This design was run with a modified .lib file in place of the original IHP SG13G2 PDK's. Gate delays, capacitances and power were changed (see the excerpt below), so these are not the results of the original IHP SG13G2. The PDK's .lef, .gds and wire RC files are unchanged.

--- src/rtl/instruction_sequencer.sv ---
// Instruction phase sequencer: fetches a word from instruction RAM with a
// ready handshake, steps it through FETCH/DECODE/EXECUTE/WRITEBACK, shortens
// the sequence for opcodes without writeback, and halts on 4'hF or on an
// undefined opcode. Presents the 2-bit phase and latched opcode to the
// control matrix.
module instruction_sequencer #(
  parameter int unsigned INSTR_WIDTH = 16,
  parameter int unsigned COUNT_WIDTH = 16
) (
  input  logic                   clock,
  input  logic                   state_machine_reset,
  input  logic [INSTR_WIDTH-1:0] instruction,
  input  logic                   mem_ready,
  input  logic                   resume,
  output logic                   fetch_req,
  output logic [1:0]             state,
  output logic [3:0]             opcode,
  output logic [INSTR_WIDTH-5:0] operand,
  output logic                   halted,
  output logic                   illegal,
  output logic [COUNT_WIDTH-1:0] instr_count
);

  typedef enum logic [2:0] {
    PH_FETCH     = 3'd0,
    PH_DECODE    = 3'd1,
    PH_EXECUTE   = 3'd2,
    PH_WRITEBACK = 3'd3,
    PH_HALT      = 3'd4
  } phase_t;

  localparam logic [3:0] OP_NOP    = 4'b0000;
  localparam logic [3:0] OP_STORE  = 4'b0011;
  localparam logic [3:0] OP_BRANCH = 4'b0110;
  localparam logic [3:0] OP_HALT   = 4'b1111;

  phase_t                 phase_q, phase_d;
  logic [1:0]             state_q, state_d;
  logic [3:0]             opcode_q;
  logic [INSTR_WIDTH-5:0] operand_q;
  logic                   halted_q;
  logic                   illegal_q;
  logic [COUNT_WIDTH-1:0] count_q, count_d;
  logic                   retire;
  logic                   set_illegal;
  logic                   accept;
  logic [3:0]             fetched_op;

  assign fetched_op = instruction[INSTR_WIDTH-1 -: 4];
  assign accept     = (phase_q == PH_FETCH) && mem_ready;

  // Next phase, retire strobe and illegal-opcode detection.
  always_comb begin
    phase_d     = phase_q;
    retire      = 1'b0;
    set_illegal = 1'b0;
    case (phase_q)
      PH_FETCH: begin
        if (mem_ready) begin
          if (fetched_op == OP_HALT) begin
            phase_d = PH_HALT;
            retire  = 1'b1;
          end else begin
            phase_d = PH_DECODE;
          end
        end
      end
      PH_DECODE: begin
        if (opcode_q == OP_NOP) begin
          phase_d = PH_FETCH;
          retire  = 1'b1;
        end else if (!opcode_q[3]) begin
          phase_d = PH_EXECUTE;
        end else begin
          // 4'hF never reaches DECODE, so any 1xxx here is undefined.
          phase_d     = PH_HALT;
          set_illegal = 1'b1;
        end
      end
      PH_EXECUTE: begin
        if (opcode_q == OP_STORE || opcode_q == OP_BRANCH) begin
          phase_d = PH_FETCH;
          retire  = 1'b1;
        end else begin
          phase_d = PH_WRITEBACK;
        end
      end
      PH_WRITEBACK: begin
        phase_d = PH_FETCH;
        retire  = 1'b1;
      end
      PH_HALT: begin
        if (resume) begin
          phase_d = PH_FETCH;
        end
      end
      default: phase_d = PH_FETCH;
    endcase
  end

  // Encoded phase for the control matrix (HALT reads as FETCH) and saturating count.
  always_comb begin
    state_d = 2'd0;
    case (phase_d)
      PH_DECODE:    state_d = 2'd1;
      PH_EXECUTE:   state_d = 2'd2;
      PH_WRITEBACK: state_d = 2'd3;
      default:      state_d = 2'd0;
    endcase
    count_d = count_q;
    if (retire && (count_q != '1)) begin
      count_d = count_q + COUNT_WIDTH'(1);
    end
  end

  // Sequencer state and registered outputs; reset overrides all inputs.
  always_ff @(posedge clock) begin
    if (state_machine_reset) begin
      phase_q   <= PH_FETCH;
      state_q   <= 2'd0;
      opcode_q  <= '0;
      operand_q <= '0;
      halted_q  <= 1'b0;
      illegal_q <= 1'b0;
      count_q   <= '0;
    end else begin
      phase_q  <= phase_d;
      state_q  <= state_d;
      halted_q <= (phase_d == PH_HALT);
      count_q  <= count_d;
      if (set_illegal) begin
        illegal_q <= 1'b1;
      end
      if (accept) begin
        opcode_q  <= fetched_op;
        operand_q <= instruction[INSTR_WIDTH-5:0];
      end
    end
  end

  assign fetch_req   = (phase_q == PH_FETCH) && !halted_q;
  assign state       = state_q;
  assign opcode      = opcode_q;
  assign operand     = operand_q;
  assign halted      = halted_q;
  assign illegal     = illegal_q;
  assign instr_count = count_q;

endmodule

--- config.mk ---
export PLATFORM = ihp-sg13g2
export DESIGN_NAME = instruction_sequencer
export DESIGN_NICKNAME = d
export VERILOG_FILES = /design/src/rtl/instruction_sequencer.sv
export SDC_FILE = /design/constraint.sdc
export NUM_CORES = 1
export LEC_CHECK = 0
export ABC_AREA = 0
export BUFFER_PORTS_ARGS = -buffer_cell sg13g2_buf_2
export CAP_MARGIN = 30
export CORE_ASPECT_RATIO = 0.75
export CORE_MARGIN = 35
export CORE_UTILIZATION = 55
export CTS_CLUSTER_DIAMETER = 30
export DETAILED_ROUTE_END_ITERATION = 6
export GPL_TIMING_DRIVEN = 0
export LIB_FILES = /design/modified/sg13g2_stdcell_typ_1p20V_25C.lib
export PLACE_DENSITY = 0.84
export SLEW_MARGIN = 5
export SYNTH_ARGS = -nofsm -noshare
export SYNTH_HDL_FRONTEND = slang
export SYNTH_SLANG_ARGS = --single-unit
--- constraint.sdc ---
create_clock -name clock -period 2.7 [get_ports clock]
set_input_delay 0.54 -clock clock [delete_from_list [all_inputs] [get_ports clock]]
set_output_delay 0.54 -clock clock [all_outputs]
set_load 0.02 [all_outputs]
--- ihp-sg13g2_excerpts/config.mk ---
# Excerpt of ihp-sg13g2/config.mk
# A value set with ?= is a default, which the design's own settings replace.
export DONT_USE_CELLS += \
sg13g2_lgcp_1 \
sg13g2_sighold \
sg13g2_slgcp_1 \
sg13g2_dfrbp_2
export IO_PLACER_V ?= Metal2
export IO_PLACER_H ?= Metal3
export MIN_ROUTING_LAYER    ?= Metal2
export MAX_ROUTING_LAYER    ?= Metal5
--- ihp-sg13g2_excerpts/tech.lef ---
# Excerpt of ihp-sg13g2/lef/sg13g2_tech.lef
LAYER Metal2
  TYPE ROUTING ;
  DIRECTION VERTICAL ;
  PITCH 0.48 ;
  WIDTH 0.20 ;
END Metal2
LAYER Metal3
  TYPE ROUTING ;
  DIRECTION HORIZONTAL ;
  PITCH 0.42 ;
  WIDTH 0.20 ;
END Metal3
LAYER Metal4
  TYPE ROUTING ;
  DIRECTION VERTICAL ;
  PITCH 0.48 ;
  WIDTH 0.20 ;
END Metal4
LAYER Metal5
  TYPE ROUTING ;
  DIRECTION HORIZONTAL ;
  PITCH 0.42 ;
  WIDTH 0.20 ;
END Metal5
# Excerpt of ihp-sg13g2/lef/sg13g2_stdcell.lef
SITE CoreSite
  CLASS CORE ;
  SIZE 0.48 BY 3.78 ;
END CoreSite
--- ihp-sg13g2_excerpts/setRC.tcl ---
# Excerpt of ihp-sg13g2/setRC.tcl
# kohm/um and pF/um, for estimates until the routed wires are extracted.
set_layer_rc -layer Metal2 -resistance 2.53519E-03 -capacitance 1.69121E-04
set_layer_rc -layer Metal3 -resistance 1.54329E-03 -capacitance 1.82832E-04
set_layer_rc -layer Metal4 -resistance 6.31424E-04 -capacitance 1.66454E-04
set_layer_rc -layer Metal5 -resistance 6.84051E-04 -capacitance 8.57431E-05
set_wire_rc -signal -resistance 2.07259E-03 -capacitance 1.73072E-04
set_wire_rc -clock -resistance 2.48603E-03 -capacitance 1.44812E-04
--- ihp-sg13g2_excerpts/modified/cells.lib ---
/* Modified .lib (not the original IHP SG13G2 values) */
/* An excerpt, not the whole library; the values are the modified ones that the flow read. Cells:
   for some kinds of gate, the type with the most instances after synthesis of run 1. Some cells of
   the worst setup path after synthesis of run 1 are included. Delay tables are given for some arcs
   of that path, cut to the rows and columns near its slews and loads. Of an arc's conditions, only
   those that set its delay on the path are kept. Further tables are examples, with their first few
   index points only. Other cells, attributes and tables are omitted. */
/* /design/modified/sg13g2_stdcell_typ_1p20V_25C.lib (modified) */
library (sg13g2_stdcell_typ_1p20V_25C) {
  delay_model : table_lookup;
  capacitive_load_unit (1,pf);
  leakage_power_unit : "1pW";
  time_unit : "1ns";
  voltage_unit : "1V";
  nom_voltage : 1.2;
  power_lut_template (POWER_7x7ds1) {
    variable_1 : input_transition_time;
    variable_2 : total_output_net_capacitance;
  }
  lu_table_template (TIMING_DELAY_7x7ds1) {
    variable_1 : input_net_transition;
    variable_2 : total_output_net_capacitance;
  }
  power_lut_template (passive_POWER_7x1ds1) {
    variable_1 : input_transition_time;
  }
  cell (sg13g2_a21oi_1) {
    area : 9.072;
    cell_leakage_power : 54.949;
    pin (Y) {
      direction : "output";
      function : "!((A1*A2)+B1)";
      timing () {
        related_pin : "A1";
        timing_sense : negative_unate;
        timing_type : combinational;
        cell_rise (TIMING_DELAY_7x7ds1) {
          index_1 ("0.0186, 0.0966, 0.174");
          index_2 ("0.001, 0.0234");
          values ( \
            "0.0619215, 0.235888", \
            "0.0958951, 0.278734", \
            "0.114492, 0.314757" \
          );
        }
      }
      internal_power () {
        related_pin : "B1";
        rise_power (POWER_7x7ds1) {
          index_1 ("0.0186, 0.0966");
          index_2 ("0.001, 0.0234");
          values ( \
            "0.00242526, 0.00290915", \
            "0.00236097, 0.00264001" \
          );
        }
      }
    }
    pin (A1) {
      direction : "input";
      capacitance : 0.00289336;
      rise_capacitance : 0.00286648;
      fall_capacitance : 0.00292024;
    }
    pin (A2) {
      direction : "input";
      capacitance : 0.00292751;
      rise_capacitance : 0.00297199;
      fall_capacitance : 0.00288303;
    }
    pin (B1) {
      direction : "input";
      capacitance : 0.00276316;
      rise_capacitance : 0.00283085;
      fall_capacitance : 0.00269548;
    }
  }
  cell (sg13g2_and4_1) {
    area : 14.5152;
    cell_leakage_power : 71.3972;
    pin (X) {
      direction : "output";
      function : "(A*B*C*D)";
      timing () {
        related_pin : "D";
        timing_sense : positive_unate;
        timing_type : combinational;
        cell_rise (TIMING_DELAY_7x7ds1) {
          index_1 ("0.0186, 0.0966");
          index_2 ("0.001, 0.0234, 0.039");
          values ( \
            "0.146652, 0.233641, 0.281444", \
            "0.176, 0.26339, 0.31106" \
          );
        }
      }
    }
    pin (A) {
      direction : "input";
      capacitance : 0.00232237;
      rise_capacitance : 0.00230927;
      fall_capacitance : 0.00233548;
    }
    pin (B) {
      direction : "input";
      capacitance : 0.00244587;
      rise_capacitance : 0.00247965;
      fall_capacitance : 0.00241208;
    }
    pin (C) {
      direction : "input";
      capacitance : 0.00244137;
      rise_capacitance : 0.00248427;
      fall_capacitance : 0.00239846;
    }
    pin (D) {
      direction : "input";
      capacitance : 0.00244917;
      rise_capacitance : 0.00250132;
      fall_capacitance : 0.002397;
    }
  }
  cell (sg13g2_buf_1) {
    area : 7.2576;
    cell_leakage_power : 59.5712;
    pin (X) {
      direction : "output";
      function : "A";
    }
    pin (A) {
      direction : "input";
      capacitance : 0.00215022;
      rise_capacitance : 0.00217809;
      fall_capacitance : 0.00212235;
    }
  }
  cell (sg13g2_buf_2) {
    area : 9.072;
    pin (X) {
      direction : "output";
      function : "A";
      timing () {
        related_pin : "A";
        timing_sense : positive_unate;
        timing_type : combinational;
        cell_fall (TIMING_DELAY_7x7ds1) {
          index_1 ("0.0186, 0.0966");
          index_2 ("0.001, 0.0468, 0.078");
          values ( \
            "0.0567744, 0.113988, 0.146667", \
            "0.0905157, 0.148939, 0.181696" \
          );
        }
      }
    }
    pin (A) {
      direction : "input";
      capacitance : 0.0024883;
      rise_capacitance : 0.00252985;
      fall_capacitance : 0.00244674;
    }
  }
  cell (sg13g2_buf_4) {
    area : 14.5152;
    pin (X) {
      direction : "output";
      function : "A";
      timing () {
        related_pin : "A";
        timing_sense : positive_unate;
        timing_type : combinational;
        cell_fall (TIMING_DELAY_7x7ds1) {
          index_1 ("0.0186, 0.0966");
          index_2 ("0.001, 0.0936");
          values ( \
            "0.0580735, 0.117781", \
            "0.0928559, 0.153501" \
          );
        }
      }
    }
    pin (A) {
      direction : "input";
      capacitance : 0.00351704;
      rise_capacitance : 0.00366624;
      fall_capacitance : 0.00336785;
    }
  }
  cell (sg13g2_dfrbpq_1) {
    area : 48.9888;
    cell_leakage_power : 382.887;
    pin (Q) {
      direction : "output";
      function : "IQ";
      timing () {
        related_pin : "CLK";
        timing_sense : non_unate;
        timing_type : rising_edge;
        cell_rise (TIMING_DELAY_7x7ds1) {
          index_1 ("0.0186, 0.0966, 0.174");
          index_2 ("0.001, 0.0234");
          values ( \
            "0.153186, 0.217125", \
            "0.190005, 0.254508", \
            "0.215161, 0.279545" \
          );
        }
      }
    }
    pin (CLK) {
      direction : "input";
      capacitance : 0.0034344;
      rise_capacitance : 0.00368199;
      fall_capacitance : 0.00314555;
      internal_power () {
        rise_power (passive_POWER_7x1ds1) {
          index_1 ("0.0186, 0.0966, 0.174");
          values ( \
            "0.00872697, 0.0084218, 0.00844265" \
          );
        }
      }
    }
    pin (D) {
      direction : "input";
      capacitance : 0.00176033;
      rise_capacitance : 0.00174782;
      fall_capacitance : 0.00177285;
    }
    pin (RESET_B) {
      direction : "input";
      capacitance : 0.00630746;
      rise_capacitance : 0.00631977;
      fall_capacitance : 0.00629719;
    }
    ff (IQ,IQN) {
      clear : "RESET_B'";
      clocked_on : "CLK";
      next_state : "D";
    }
  }
  cell (sg13g2_inv_1) {
    area : 5.4432;
    cell_leakage_power : 45.9923;
    pin (Y) {
      direction : "output";
      function : "!(A)";
      timing () {
        related_pin : "A";
        timing_sense : negative_unate;
        timing_type : combinational;
        cell_rise (TIMING_DELAY_7x7ds1) {
          index_1 ("0.0186, 0.0966");
          index_2 ("0.001, 0.0234, 0.039");
          values ( \
            "0.020976, 0.0865948, 0.1307", \
            "0.0406301, 0.129927, 0.175789" \
          );
        }
      }
    }
    pin (A) {
      direction : "input";
      capacitance : 0.00312552;
      rise_capacitance : 0.00318193;
      fall_capacitance : 0.00306912;
    }
  }
  cell (sg13g2_mux2_1) {
    area : 18.144;
    cell_leakage_power : 110.853;
    pin (X) {
      direction : "output";
      function : "(!S*A0)+(S*A1)";
      timing () {
        related_pin : "S";
        timing_sense : negative_unate;
        timing_type : combinational;
        when : "(A0 * !A1)";
        cell_fall (TIMING_DELAY_7x7ds1) {
          index_1 ("0.0966, 0.174");
          index_2 ("0.001, 0.0234");
          values ( \
            "0.149633, 0.207057", \
            "0.168141, 0.225463" \
          );
        }
      }
    }
    pin (A0) {
      direction : "input";
      capacitance : 0.00236347;
      rise_capacitance : 0.00239956;
      fall_capacitance : 0.00232737;
    }
    pin (A1) {
      direction : "input";
      capacitance : 0.00245192;
      rise_capacitance : 0.00248787;
      fall_capacitance : 0.00241597;
    }
    pin (S) {
      direction : "input";
      capacitance : 0.00429276;
      rise_capacitance : 0.0043321;
      fall_capacitance : 0.00425343;
    }
  }
  cell (sg13g2_nand2_1) {
    area : 7.2576;
    cell_leakage_power : 28.436;
    pin (Y) {
      direction : "output";
      function : "!(A*B)";
      internal_power () {
        related_pin : "B";
        rise_power (POWER_7x7ds1) {
          index_1 ("0.0186, 0.0966, 0.174");
          index_2 ("0.001, 0.0234");
          values ( \
            "0.00186061, 0.00200133", \
            "0.0017151, 0.00187149", \
            "0.00182606, 0.00181267" \
          );
        }
      }
    }
    pin (A) {
      direction : "input";
      capacitance : 0.00239532;
      rise_capacitance : 0.00242994;
      fall_capacitance : 0.0023607;
    }
    pin (B) {
      direction : "input";
      capacitance : 0.00247184;
      rise_capacitance : 0.0025697;
      fall_capacitance : 0.00237397;
    }
  }
  cell (sg13g2_nand3_1) {
    area : 9.072;
    pin (Y) {
      direction : "output";
      function : "!(A*B*C)";
      timing () {
        related_pin : "C";
        timing_sense : negative_unate;
        timing_type : combinational;
        cell_fall (TIMING_DELAY_7x7ds1) {
          index_1 ("0.0186, 0.0966, 0.174");
          index_2 ("0.001, 0.0234");
          values ( \
            "0.0565796, 0.190588", \
            "0.082064, 0.221525", \
            "0.0988901, 0.247681" \
          );
        }
      }
    }
    pin (A) {
      direction : "input";
      capacitance : 0.00239021;
      rise_capacitance : 0.00242006;
      fall_capacitance : 0.00236035;
    }
    pin (B) {
      direction : "input";
      capacitance : 0.00249788;
      rise_capacitance : 0.00258538;
      fall_capacitance : 0.00241038;
    }
    pin (C) {
      direction : "input";
      capacitance : 0.00247271;
      rise_capacitance : 0.00257321;
      fall_capacitance : 0.00237221;
    }
  }
  cell (sg13g2_nor2_1) {
    area : 7.2576;
    cell_leakage_power : 35.6571;
    pin (Y) {
      direction : "output";
      function : "!(A+B)";
    }
    pin (A) {
      direction : "input";
      capacitance : 0.0035576;
      rise_capacitance : 0.00352425;
      fall_capacitance : 0.00359094;
    }
    pin (B) {
      direction : "input";
      capacitance : 0.0034153;
      rise_capacitance : 0.00350154;
      fall_capacitance : 0.00332905;
    }
  }
  cell (sg13g2_nor4_1) {
    area : 10.8864;
    pin (Y) {
      direction : "output";
      function : "!(A+B+C+D)";
      timing () {
        related_pin : "A";
        timing_sense : negative_unate;
        timing_type : combinational;
        cell_rise (TIMING_DELAY_7x7ds1) {
          index_1 ("0.0186, 0.0966");
          index_2 ("0.001, 0.0234");
          values ( \
            "0.104283, 0.344342", \
            "0.127045, 0.367806" \
          );
        }
      }
    }
    pin (A) {
      direction : "input";
      capacitance : 0.0034945;
      rise_capacitance : 0.00345431;
      fall_capacitance : 0.00353468;
    }
    pin (B) {
      direction : "input";
      capacitance : 0.00351351;
      rise_capacitance : 0.00350283;
      fall_capacitance : 0.00352418;
    }
    pin (C) {
      direction : "input";
      capacitance : 0.00347763;
      rise_capacitance : 0.00349382;
      fall_capacitance : 0.00346142;
    }
    pin (D) {
      direction : "input";
      capacitance : 0.00331413;
      rise_capacitance : 0.00342162;
      fall_capacitance : 0.00320665;
    }
  }
  cell (sg13g2_o21ai_1) {
    area : 9.072;
    cell_leakage_power : 79.7832;
    pin (Y) {
      direction : "output";
      function : "!((A1+A2)*B1)";
      timing () {
        related_pin : "A1";
        timing_sense : negative_unate;
        timing_type : combinational;
        cell_rise (TIMING_DELAY_7x7ds1) {
          index_1 ("0.0186, 0.0966, 0.174");
          index_2 ("0.001, 0.0234, 0.039");
          values ( \
            "0.0915729, 0.306369, 0.453448", \
            "0.130627, 0.350764, 0.498231", \
            "0.156021, 0.388758, 0.536765" \
          );
        }
      }
    }
    pin (A1) {
      direction : "input";
      capacitance : 0.00360756;
      rise_capacitance : 0.00370667;
      fall_capacitance : 0.00350844;
    }
    pin (A2) {
      direction : "input";
      capacitance : 0.00357444;
      rise_capacitance : 0.00377447;
      fall_capacitance : 0.00337442;
    }
    pin (B1) {
      direction : "input";
      capacitance : 0.0034343;
      rise_capacitance : 0.00353059;
      fall_capacitance : 0.00333801;
    }
  }
  cell (sg13g2_or3_1) {
    area : 12.7008;
    cell_leakage_power : 73.1538;
    pin (X) {
      direction : "output";
      function : "(A+B+C)";
      timing () {
        related_pin : "A";
        timing_sense : positive_unate;
        timing_type : combinational;
        cell_rise (TIMING_DELAY_7x7ds1) {
          index_1 ("0.0186, 0.0966");
          index_2 ("0.001, 0.0234");
          values ( \
            "0.0593919, 0.121621", \
            "0.0970066, 0.159599" \
          );
        }
      }
    }
    pin (A) {
      direction : "input";
      capacitance : 0.00236075;
      rise_capacitance : 0.00237038;
      fall_capacitance : 0.00235113;
    }
    pin (B) {
      direction : "input";
      capacitance : 0.00230014;
      rise_capacitance : 0.00233359;
      fall_capacitance : 0.0022667;
    }
    pin (C) {
      direction : "input";
      capacitance : 0.0021868;
      rise_capacitance : 0.00227444;
      fall_capacitance : 0.00209917;
    }
  }
  cell (sg13g2_tiehi) {
    area : 7.2576;
    cell_leakage_power : 23.2264;
    pin (L_HI) {
      direction : "output";
      function : "1";
    }
  }
  cell (sg13g2_xor2_1) {
    area : 14.5152;
    cell_leakage_power : 85.0158;
    pin (X) {
      direction : "output";
      function : "(A^B)";
      timing () {
        related_pin : "A";
        timing_sense : non_unate;
        timing_type : combinational;
        cell_rise (TIMING_DELAY_7x7ds1) {
          index_1 ("0.0186, 0.0966, 0.174");
          index_2 ("0.001, 0.0234, 0.039");
          values ( \
            "0.0722332, 0.23452, 0.345671", \
            "0.107428, 0.275233, 0.386745", \
            "0.128965, 0.309505, 0.42195" \
          );
        }
      }
    }
    pin (A) {
      direction : "input";
      capacitance : 0.00540055;
      rise_capacitance : 0.00546483;
      fall_capacitance : 0.00533627;
    }
    pin (B) {
      direction : "input";
      capacitance : 0.00482747;
      rise_capacitance : 0.00490376;
      fall_capacitance : 0.00475118;
    }
  }
}
(results with the modified .lib)
-- Cells and area after synthesis of run 1, for the excerpt's cell types
- instances and area (cell type ; count ; total area (µm²)):
    nand2_1 ; 39 ; 283.0
    dfrbpq_1 ; 38 ; 1861.6
    a21oi_1 ; 29 ; 263.1
    nor2_1 ; 12 ; 87.1
    buf_1 ; 9 ; 65.3
    and4_1 ; 6 ; 87.1
    nand3_1 ; 6 ; 54.4
    o21ai_1 ; 6 ; 54.4
    inv_1 ; 6 ; 32.7
    mux2_1 ; 5 ; 90.7
    nor4_1 ; 4 ; 43.5
    or3_1 ; 3 ; 38.1
    buf_4 ; 1 ; 14.5
    xor2_1 ; 1 ; 14.5
    buf_2 ; 1 ; 9.1
    tiehi ; 1 ; 7.3
    other types (10) ; 43 ; 435.5
    all cells ; 210 ; 3441.9

-- Slew, load and delay along the worst setup path after synthesis of run 1
No wires, ideal clock.
- path type: input -> register
- arrival at the input port: 0.5400 ns
- arcs (cell type ; timing arc ; edges ; input slew (ns) ; fanout ; load capacitance (pF) ; arc delay (ns) ; output arrival (ns)):
    and4_1 ; D to X ; rise to rise ; 0.0000 ; 2 ; 0.0045 ; 0.1531 ; 0.6931
    nand3_1 ; C to Y ; rise to fall ; 0.0464 ; 3 ; 0.0076 ; 0.1058 ; 0.7988
    and4_1 ; A to X ; fall to fall ; 0.1045 ; 1 ; 0.0024 ; 0.1106 ; 0.9095
    buf_2 ; A to X ; fall to fall ; 0.0244 ; 5 ; 0.0170 ; 0.0793 ; 0.9888
    buf_4 ; A to X ; fall to fall ; 0.0363 ; 10 ; 0.0354 ; 0.0882 ; 1.0770
    nor4_1 ; A to Y ; fall to rise ; 0.0389 ; 1 ; 0.0043 ; 0.1459 ; 1.2230
    mux2_1 ; S to X ; rise to fall ; 0.1277 ; 1 ; 0.0018 ; 0.1590 ; 1.3820
- arrival: 1.3820 ns
- data required time: 2.5818 ns
- slack: 1.1998 ns

(results with the modified .lib)
==> summary.md, run 1 <==
| Metric | Value |
|---|---|
| Status | `finished, final reports clean` |
| CTS Root Cell | `buf_4` |
| Worst path cell trace | `buf_2 > and4_1 > nand3_1 > and4_1 > buf_2 > buf_4 > buf_1 > nor3_1 > mux2_1` |
| Fin util | `0.7567` |
| Die Y | `138.5 um` |
| First-pass GRT wire length | `11,580 um` |
| Most frequent cells in the layout | `56 x buf_2, 39 x nand2_1, 38 x dfrbpq_1, 38 x tiehi, 29 x a21oi_1` |
| Leading cell type in the layout, fill and taps excluded | `buf_2` |
| Cells after Synth | `210` |
| Clock skew | `4.205 ps` |
| FF-to-FF Start | `phase_q[2]` |
| First-pass iteration count of the detailed router | `5` |
| Yosys top cell area share | `0.5409` |
| WL Metal4 | `86 um` |
| Initial antenna violation count | `0` |
| Most area-consuming cells after synthesis | `dfrbpq_1 54%, nand2_1 8.2%, a21oi_1 7.6%` |
| Largest fanout on the critical path | `8` |
| Setup crit start kind | `input pin` |
| Final setup fails | `0` |
| Total wire length | `7790 um` |
| Top-level port count | `57` |
| Clock transition at the registers of the reported paths | `40 ps` |
| Maximum vdd drop | `0.001480 V` |
| Final min period | `1673 ps` |
| TAP cells | `0` |
| Layout area overhead | `28.83%` |
| Initial DRC count | `68` |
| Via count | `1,732` |
| Routed length on Metal2 | `4180 um` |
| TNS Setup | `0 ps` |
| Synth Register Bits | `38` |
| Initial Util | `0.5873` |
| CP Capture Type | `flip-flop` |
| Cell area after synthesis | `3442 um2` |
| Leak | `52.62 nW` |
| Row count | `17` |
| Cell area power density | `218.8 nW/um2` |
| Clock Latency Late Sink | `210 ps` |
| DRC violations left | `0` |
| CP required | `2800 ps` |
| Slew @ Worst Pin | `277.9 ps` |
| H-tree lvl count | `3` |
| RD Place Congestion | `0.5165` |
| Final Max Slew Viols | `0` |
| Port-buffer cells | `55` |
| # resized after CTS | `0` |
| Synth cell types | `26` |
| N_diodes | `0` |
| Sequential cell area fraction in the yosys report | `0.5409` |
| Setup bufs post-CTS | `0` |
| Slew headroom | `0.8892` |
| Routed len/inst | `24.19 um` |
| Maxcap violations | `0` |
| Synth Area per Inst | `16.39 um2` |
| Fmax | `0.5978 GHz` |
| WP data arrival | `1770 ps` |
| Hold WC Path Type | `flip-flop to flip-flop` |
| CP startpoint | `instruction[15]` |
| Via density | `5.379` |
| Fraction of final layout cells with drive strength greater than 1 | `0.2205` |
| DRT antenna net count | `0` |
| GRT Util Overall | `0.04721` |
| Total gr overflow | `0` |
| Top cell type by total area after synthesis | `dfrbpq_1` |
| Die Span X | `161.3 um` |
| Final hold vios | `0` |
| Critical path class | `input pin to flip-flop` |
| CTS Buf Count | `9` |
| Post-DP HPWL | `6496 um` |
| Slowest-stage cell, CP | `nor3_1` |
| Unrepaired setup endpoints after global routing | `no` |
| Core Area | `5861 um2` |
| CTS tree | `done` |
| Yosys Warn Count | `1` |
| Max stage delay on crit path | `210 ps` |
| Via count of the first global-routing pass | `1,753` |
| Total die area | `22,350 um2` |
| Metal3 WL | `3524 um` |
| Largest net degree at the start of global routing | `9` |
| Period Utilization, post-route | `0.6196` |
| Pins over their fanout limit | `0` |
| Fin nets | `342` |
| Max Root-Sink Buffers | `2` |
| Number of clock sinks | `38` |
| CTS Hold Bufs | `0` |
| Hold path start | `illegal` |
-- report_power, final --
group          internal, mW  total [mW]  switching, mW
clock network        0.0923       0.230          0.138
registers             0.625       0.636         0.0110
logic                0.0334       0.105         0.0711
total                 0.750       0.970          0.220
-- synth_stat cells --
cell / n
a21oi_1: 29
a221oi_1: 2
and2_1: 3
and3_1: 1
and4_1: 6
buf_1: 9
buf_2: 1
buf_4: 1
dfrbpq_1: 38
inv_1: 6
mux2_1: 5
nand2_1: 39
nand2b_1: 5
nand3_1: 6
nand3b_1: 1
nand4_1: 9
nor2_1: 12
nor2_2: 2
nor2b_1: 9
nor3_1: 10
nor3_2: 1
nor4_1: 4
o21ai_1: 6
or3_1: 3
tiehi: 1
xor2_1: 1
-- logic make-up (layout without fill, tap and decap cells) --
family / Yosys count / in the layout / synth area share
buf+inv: 17 / 92 / 0.03532
simple gates: 111 / 111 / 0.2905
compound gates: 37 / 37 / 0.1007
mux: 5 / 5 / 0.02636
other cells: 1 / 38 / 0.002109
flops: 38 / 38 / 0.5409
xor+xnor: 1 / 1 / 0.004217
-- routing by layer --
metal	share of wire	vias to the layer above	GRT usage
Metal1	-	949	-
Metal2	0.54	765	0.1113
Metal3	0.45	18	0.08045
Metal4	0.011	0	0
Metal5	0	-	0
-- final cells by class --
class / instances / area [um2]
Buffer: 11 / 88.91
Tie cell: 38 / 275.8
Sequential cell: 38 / 1862
Timing Repair Buffer: 64 / 564.3
Multi-Input combinational cell: 154 / 1452
Clock buffer: 11 / 159.7
Inverter: 6 / 32.66
Fill cell: 284 / 1426
-- critical path: cells and delay by family --
kind | cells | cell delay [ps]
AND/OR/NAND/NOR | 4 | 680
multiplexers | 1 | 180
buffers and inverters | 4 | 370
-- worst paths after layout --
kind	endpoint	slack [ps]	depth (start not counted)
worst min register to register	illegal	300	2
worst max-delay path	instr_count[7]	1030	9
worst max register to register	instr_count[7]	1210	8
worst min-delay path	illegal	300	2
-- through the flow --
| step | total power, mW | hold WS, ps | worst slack (ps) | cells | instance area, um2 |
|---|---|---|---|---|---|
| 2_1_floorplan | 0.7054 | 328.5 | 1200 | 247 | 3710 |
| 6_report | 0.9701 | 297.9 | 1027 | 322 | 4434 |
| 5_1_grt | 1.013 | 319.6 | 969.2 | 322 | 4434 |
| 3_3_place_gp | 0.7413 | 286.2 | 1010 | 302 | 4209 |
| 3_5_place_dp | 0.7476 | 290.6 | 824.0 | 311 | 4275 |
| 4_1_cts | 0.9805 | 302.3 | 1051 | 322 | 4434 |
-- flip-flops by register name, summed over array words and instances (netlist names) --
| signal | flops |
|---|---|
| state | 2 |
| instr_count | 16 |
| phase_q | 3 |
| operand | 12 |
| opcode | 4 |
| illegal | 1 |
Note: power is estimated with default switching activity, not from simulation.
==> inputs of run 2 (changes only) <==
--- a/config.mk
+++ b/config.mk
@@ -5,17 +5,17 @@
 export SDC_FILE = /design/constraint.sdc
 export NUM_CORES = 1
 export LEC_CHECK = 0
-export ABC_AREA = 0
+export ABC_AREA = 1
 export BUFFER_PORTS_ARGS = -buffer_cell sg13g2_buf_2
 export CAP_MARGIN = 30
 export CORE_ASPECT_RATIO = 0.75
 export CORE_MARGIN = 35
-export CORE_UTILIZATION = 55
+export CORE_UTILIZATION = 48
 export CTS_CLUSTER_DIAMETER = 30
 export DETAILED_ROUTE_END_ITERATION = 6
 export GPL_TIMING_DRIVEN = 0
 export LIB_FILES = /design/modified/sg13g2_stdcell_typ_1p20V_25C.lib
-export PLACE_DENSITY = 0.84
+export PLACE_DENSITY = 0.77
 export SLEW_MARGIN = 5
 export SYNTH_ARGS = -nofsm -noshare
 export SYNTH_HDL_FRONTEND = slang
==> constraint.sdc (replaced) <==
create_clock -name clock -period 1.5 [get_ports clock]
set_input_delay 0.3 -clock clock [delete_from_list [all_inputs] [get_ports clock]]
set_output_delay 0.3 -clock clock [all_outputs]
set_load 0.02 [all_outputs]
(results with the modified .lib)
==> summary.md, run 2 <==
| Metric | Value |
|---|---|
| Setup crit start kind | `flip-flop` |
| Post-DP HPWL | `6438 um` |
| DRC violations left | `0` |
| Via count | `1,785` |
| WP data arrival | `1650 ps` |
| Yosys top cell area share | `0.5130` |
| Status | `complete, but fails checks` |
| N_diodes | `0` |
| Die Span X | `170.4 um` |
| Hold path depth | `2` |
| Pins over their fanout limit | `0` |
| TAP cells | `0` |
| Main flop type after synthesis | `dfrbpq_1` |
| Fraction of final layout cells with drive strength greater than 1 | `0.3495` |
| Critical path class | `flip-flop to flip-flop` |
| Leading cell type in the layout, fill and taps excluded | `buf_2` |
| Largest net degree at the start of global routing | `9` |
| Initial Util | `0.5037` |
| Synth Area per Inst | `15.51 um2` |
| Top-level port count | `57` |
| H-tree lvl count | `3` |
| CP Capture Type | `flip-flop` |
| CTS Hold Bufs | `0` |
| Most frequent cell after synthesis | `dfrbpq_1` |
| Total gr overflow | `0` |
| Via count of the first global-routing pass | `1,877` |
| Most frequent cells in the layout | `58 x buf_2, 38 x tiehi, 36 x buf_1, 34 x inv_1, 34 x dfrbpq_1` |
| Maximum vdd drop | `0.003071 V` |
| RD Place Congestion | `0.5167` |
| Clock skew | `8.354 ps` |
| Synth Register Bits | `38` |
| Routed length on Metal2 | `4465 um` |
| Number of flip-flops in the largest register | `16` |
| Total wire length | `8026 um` |
| Dpl ws | `-374.1 ps` |
| CTS Buf Count | `9` |
| Yosys Warn Count | `1` |
| Final hold vios | `0` |
| Top cell type by total area after synthesis | `dfrbpq_1` |
| CTS tree | `done` |
| Most area-consuming cells after synthesis | `dfrbpq_1 51%, nand2_2 7.2%, nor2_2 6.0%` |
| TNS Setup | `-470.9 ps` |
| Sequential cell area fraction in the yosys report | `0.5130` |
| GRT Util Overall | `0.04277` |
| Initial antenna violation count | `0` |
| Core Area | `7205 um2` |
| Fin nets | `387` |
| Leak | `79.05 nW` |
| Total power | `2.202 mW` |
| PnR worst setup slack | `-57.25 ps` |
| Total die area | `24,760 um2` |
| Period Utilization, post-route | `1.038` |
| Placed Cells | `335` |
| Synth cell types | `24` |
| WL Metal4 | `99 um` |
| Clock Latency Late Sink | `210 ps` |
| Clock transition at the registers of the reported paths | `40 ps` |
| Die Y | `145.3 um` |
| Port-buffer cells | `56` |
| First-pass iteration count of the detailed router | `4` |
| Final min period | `1557 ps` |
| Commonest cells in the netlist | `38 x dfrbpq_1, 36 x inv_1, 24 x nand2_2` |
| Via density | `4.798` |
| Maxcap violations | `0` |
| Unrepaired setup endpoints after global routing | `yes` |
| Largest fanout on the critical path | `8` |
| CP required | `1590 ps` |
| Slew headroom | `0.9118` |
| Cell area after synthesis | `3629 um2` |
| Max Root-Sink Buffers | `2` |
| Initial DRC count | `84` |
| Routed len/inst | `21.58 um` |
| Hold WC Path Type | `input pin to flip-flop` |
| Cell area power density | `448.9 nW/um2` |
| First-pass GRT wire length | `11,850 um` |
| CTS Root Cell | `buf_4` |
| Final Max Slew Viols | `0` |
| Cells after Synth | `234` |
| Slew @ Worst Pin | `221.2 ps` |
| Row count | `19` |
| DRT antenna net count | `0` |
| Fmax | `0.6422 GHz` |
| Metal3 WL | `3462 um` |
| Final setup fails | `10` |
| Fin Hold WS | `235.7 ps` |
| Number of clock sinks | `38` |
| Fin cells | `372` |
| Layout area overhead | `35.20%` |
| Failing checks | `setup timing` |
| R2r worst-path depth | `15` |
-- run 2: cell count changes in the layout (fill, tap and decap cells not counted), moves of 9 or more --
cell | previous run | this run
a21oi_1 | 29 | 18
inv_1 | 6 | 34
o21ai_1 | 6 | 18
nor2_2 | 2 | 20
xnor2_1 | 0 | 9
nand2_2 | 0 | 24
nand2_1 | 39 | 14
buf_1 | 18 | 36
-- run 2: repair_timing --
item / CTS / global route
setup endpoints to repair: 16 / 16
setup buffers: 14 / 9
gates resized for setup: 4 / 9
pin swaps: 3 / 4
-- run 2: cell families (layout without fill, tap and decap cells) --
| family | after synthesis | in the layout | share of synthesized area |
|---|---|---|---|
| flip-flops | 38 | 38 | 0.5130 |
| other | 1 | 38 | 0.002000 |
| AND/OR/NAND/NOR | 101 | 101 | 0.2710 |
| AO/OA/AOI/OAI | 39 | 39 | 0.1000 |
| buffers and inverters | 46 | 147 | 0.07800 |
| XOR/XNOR | 9 | 9 | 0.03600 |
-- run 2: where the power goes --
group	internal (mW)	total, mW	switching, mW
Clock	0.190	0.454	0.265
Combinational	0.179	0.498	0.319
Sequential	1.20	1.25	0.0547
-- run 2: metal layers --
| metal | track usage | vias up | part of all wire |
|---|---|---|---|
| Metal4 | 0 | 0 | 0.012 |
| Metal5 | 0 | - | 0 |
| Metal2 | 0.1047 | 767 | 0.56 |
| Metal3 | 0.06963 | 17 | 0.43 |
| Metal1 | - | 1001 | - |
-- run 2: metrics by stage --
step,util,cell area [um2]
CTS,0.6641,4785
floorplan,-,3905
finish,0.6809,4906
global route,0.6809,4906
detailed placement,0.6205,4471
global placement,0.6124,4413
-- run 2: area by class of cell --
| type | instances | area [um2] |
|---|---|---|
| fill | 370 | 2299 |
| sequential | 38 | 1869 |
| multi-input combinational | 149 | 1486 |
| timing repair buffer | 85 | 783.8 |
| tie | 38 | 275.8 |
| inverter | 37 | 206.8 |
| clock buffer | 16 | 196.0 |
| buffer | 9 | 88.91 |
-- run 2: critical path: stages, from the launching register on --
cell	delay, ps
dfrbpq_2	190
nand2_2	60
nor3_2	100
nand4_1	110
buf_2	110
nor3_2	80
nand4_1	160
nor2b_2	100
nand3_1	140
nand2_2	60
nand2_2	70
buf_8	80
buf_16	70
nand2_2	30
nand2_2	50
nor2_2	40
-- run 2: worst paths after layout --
| kind | slack [ps] | from | to |
|---|---|---|---|
| worst min register to register | 310 | operand[8] | operand[8] |
| worst min-delay path | 240 | state_machine_reset | instr_count[15] |
| worst max-delay path | -60 | instr_count[1] | instr_count[8] |
| worst max register to register | -60 | instr_count[1] | instr_count[8] |
==> inputs of run 3 (changes only) <==
--- a/config.mk
+++ b/config.mk
@@ -5,12 +5,11 @@
 export SDC_FILE = /design/constraint.sdc
 export NUM_CORES = 1
 export LEC_CHECK = 0
-export ABC_AREA = 1
 export BUFFER_PORTS_ARGS = -buffer_cell sg13g2_buf_2
 export CAP_MARGIN = 30
 export CORE_ASPECT_RATIO = 0.75
 export CORE_MARGIN = 35
-export CORE_UTILIZATION = 48
+export CORE_UTILIZATION = 47
 export CTS_CLUSTER_DIAMETER = 30
 export DETAILED_ROUTE_END_ITERATION = 6
 export GPL_TIMING_DRIVEN = 0
(results with the modified .lib)
==> summary.md, run 3 (same netlist as run 1, synthesis figures left out) <==
| Metric | Value |
|---|---|
| Status | `finished, final reports clean` |
| Total die area | `24,330 um2` |
| Fraction of final layout cells with drive strength greater than 1 | `0.2232` |
| Final Max Slew Viols | `0` |
| P_int | `1.350 mW` |
| Total power | `1.754 mW` |
| CTS tree | `done` |
| Maxcap violations | `0` |
| Clock Latency Late Sink | `210 ps` |
| Top-level port count | `57` |
| First-pass iteration count of the detailed router | `4` |
| RD Place Congestion | `0.5218` |
| Routed len/inst | `24.09 um` |
| CP required | `1590 ps` |
| Die Y | `144.1 um` |
| Metal3 WL | `3411 um` |
| Via count | `1,732` |
| Slowest-stage cell, CP | `dfrbpq_1` |
| PnR worst setup slack | `49.07 ps` |
| CTS Root Cell | `buf_4` |
| Slew headroom | `0.8868` |
| Initial DRC count | `91` |
| Largest fanout on the critical path | `8` |
| DRT antenna net count | `0` |
| Share of total power in the clock network | `0.240` |
| Worst path cell trace | `xor2_1 > nand3_1 > and4_1 > buf_2 > buf_4 > buf_1 > nor4_1 > mux2_1` |
| Via density | `5.297` |
| Number of flip-flops in the largest register | `16` |
| Unrepaired setup endpoints after global routing | `yes` |
| Fin util | `0.6691` |
| Critical path class | `flip-flop to flip-flop` |
| Switching Fraction | `0.2302` |
| Initial Util | `0.5141` |
| Area of the multi-input gates | `1459 um2` |
| Initial antenna violation count | `0` |
| WL Metal4 | `104 um` |
| NetSw | `403.8 uW` |
| Post-DP HPWL | `6498 um` |
| Reg area | `1862 um2` |
| First-pass GRT wire length | `11,980 um` |
| GRT Util Overall | `0.04401` |
| Number of clock sinks | `38` |
| Fillers | `337` |
| Cell area power density | `391.6 nW/um2` |
| Die Span X | `168.8 um` |
| CTS Hold Bufs | `0` |
| Fmax | `0.6892 GHz` |
| Worst reg2reg setup slack | `50 ps` |
| CTS Buf Count | `9` |
| Total wire length | `7879 um` |
| Clock transition at the registers of the reported paths | `40 ps` |
| Total gr overflow | `0` |
| Pins over their fanout limit | `0` |
| Clock skew | `5.548 ps` |
| Slew @ Worst Pin | `283.9 ps` |
| TAP cells | `0` |
| Routed length on Metal2 | `4363 um` |
| Hold WC Path Type | `input pin to flip-flop` |
| H-tree lvl count | `3` |
| Maximum vdd drop | `0.003042 V` |
| N_diodes | `0` |
| Final min period | `1451 ps` |
| CP Capture Type | `flip-flop` |
| Reg power frac | `0.652` |
| Core Area | `6695 um2` |
| WP data arrival | `1540 ps` |
| Final hold vios | `0` |
| Via count of the first global-routing pass | `1,755` |
| Row count | `18` |
| Period Utilization, post-route | `0.9673` |
| Max Root-Sink Buffers | `2` |
| Max stage delay on crit path | `220 ps` |
| Fin nets | `347` |
| Leading cell type in the layout, fill and taps excluded | `buf_2` |
| Most frequent cells in the layout | `57 x buf_2, 39 x nand2_1, 38 x dfrbpq_1, 38 x tiehi, 29 x a21oi_1` |
| Largest net degree at the start of global routing | `9` |
| Leak | `73.06 nW` |
| Logic pwr share | `0.108` |
| DRC violations left | `0` |
| Setup crit start kind | `flip-flop` |
| Dpl ws | `-108.3 ps` |
| Port-buffer cells | `55` |
| Final setup fails | `0` |
| Layout area overhead | `30.15%` |
==> run 3: cell count changes in the layout (fill, tap and decap cells not counted), sizes merged, moves of 5 or more <==
cell	delta
a21oi	+10
and4	+6
buf	-19
inv	-31
mux2	+5
nor2	-17
nor3	+5
o21ai	-12
xnor2	-9
==> run 3: what timing repair did <==
item / CTS / global route
setup buffers: 0 / 5
setup endpoints to repair: 0 / 5
gates resized for setup: 0 / 1
==> run 3: path summary, 6_finish.rpt <==
path	startpoint	to	cells past startpoint
max	opcode[0]	instr_count[11]	8
min reg2reg	illegal	illegal	2
min	instruction[0]	operand[0]	3
max reg2reg	opcode[0]	instr_count[11]	8
==> run 3: critical path: cells and delay by family (launching register included) <==
| kind | cells | cell delay (ps) |
|---|---|---|
| buffers and inverters | 3 | 340 |
| xor gates and xnor gates | 1 | 170 |
| DFF | 1 | 220 |
| and+or+nand+nor | 3 | 460 |
| muxes | 1 | 160 |
==> run 3: per-stage QoR <==
step	std cells	TNS [ps]	cell area, um2	hold slack (ps)
after floorplan	247	0	3710	328.5
after global placement	302	0	4209	290.2
after detailed placement	311	-394.6	4275	298.5
after CTS	322	0	4434	264.5
after global routing	327	-2.482	4480	266.1
final	327	0	4480	274.5
==> run 3: per-layer routing <==
layer   vias to the layer above  part of all wire  global-route usage
Metal1                      956                 -                   -
Metal5                        -                 0                   0
Metal4                        0             0.013                   0
Metal2                      736              0.55              0.1088
Metal3                       40              0.43             0.07069
==> run 3: area by class of cell <==
| class | count | share of cell area |
|---|---|---|
| sequential | 38 | 0.4156 |
| clock buffer | 11 | 0.03564 |
| buffer | 11 | 0.01985 |
| timing repair buffer | 69 | 0.1345 |
| multi-input combinational | 154 | 0.3256 |
| tie | 38 | 0.06156 |
| inverter | 6 | 0.007290 |
==> run 3: power groups by stage <==
stage / clock [mW] / combinational [mW] / sequential [mW]
3_3_place_gp: 0 / 0.180 / 1.16
3_5_place_dp: 0 / 0.189 / 1.16
2_1_floorplan: 0 / 0.0951 / 1.17
6_report: 0.422 / 0.189 / 1.14
4_1_cts: 0.434 / 0.190 / 1.14
5_1_grt: 0.466 / 0.215 / 1.15
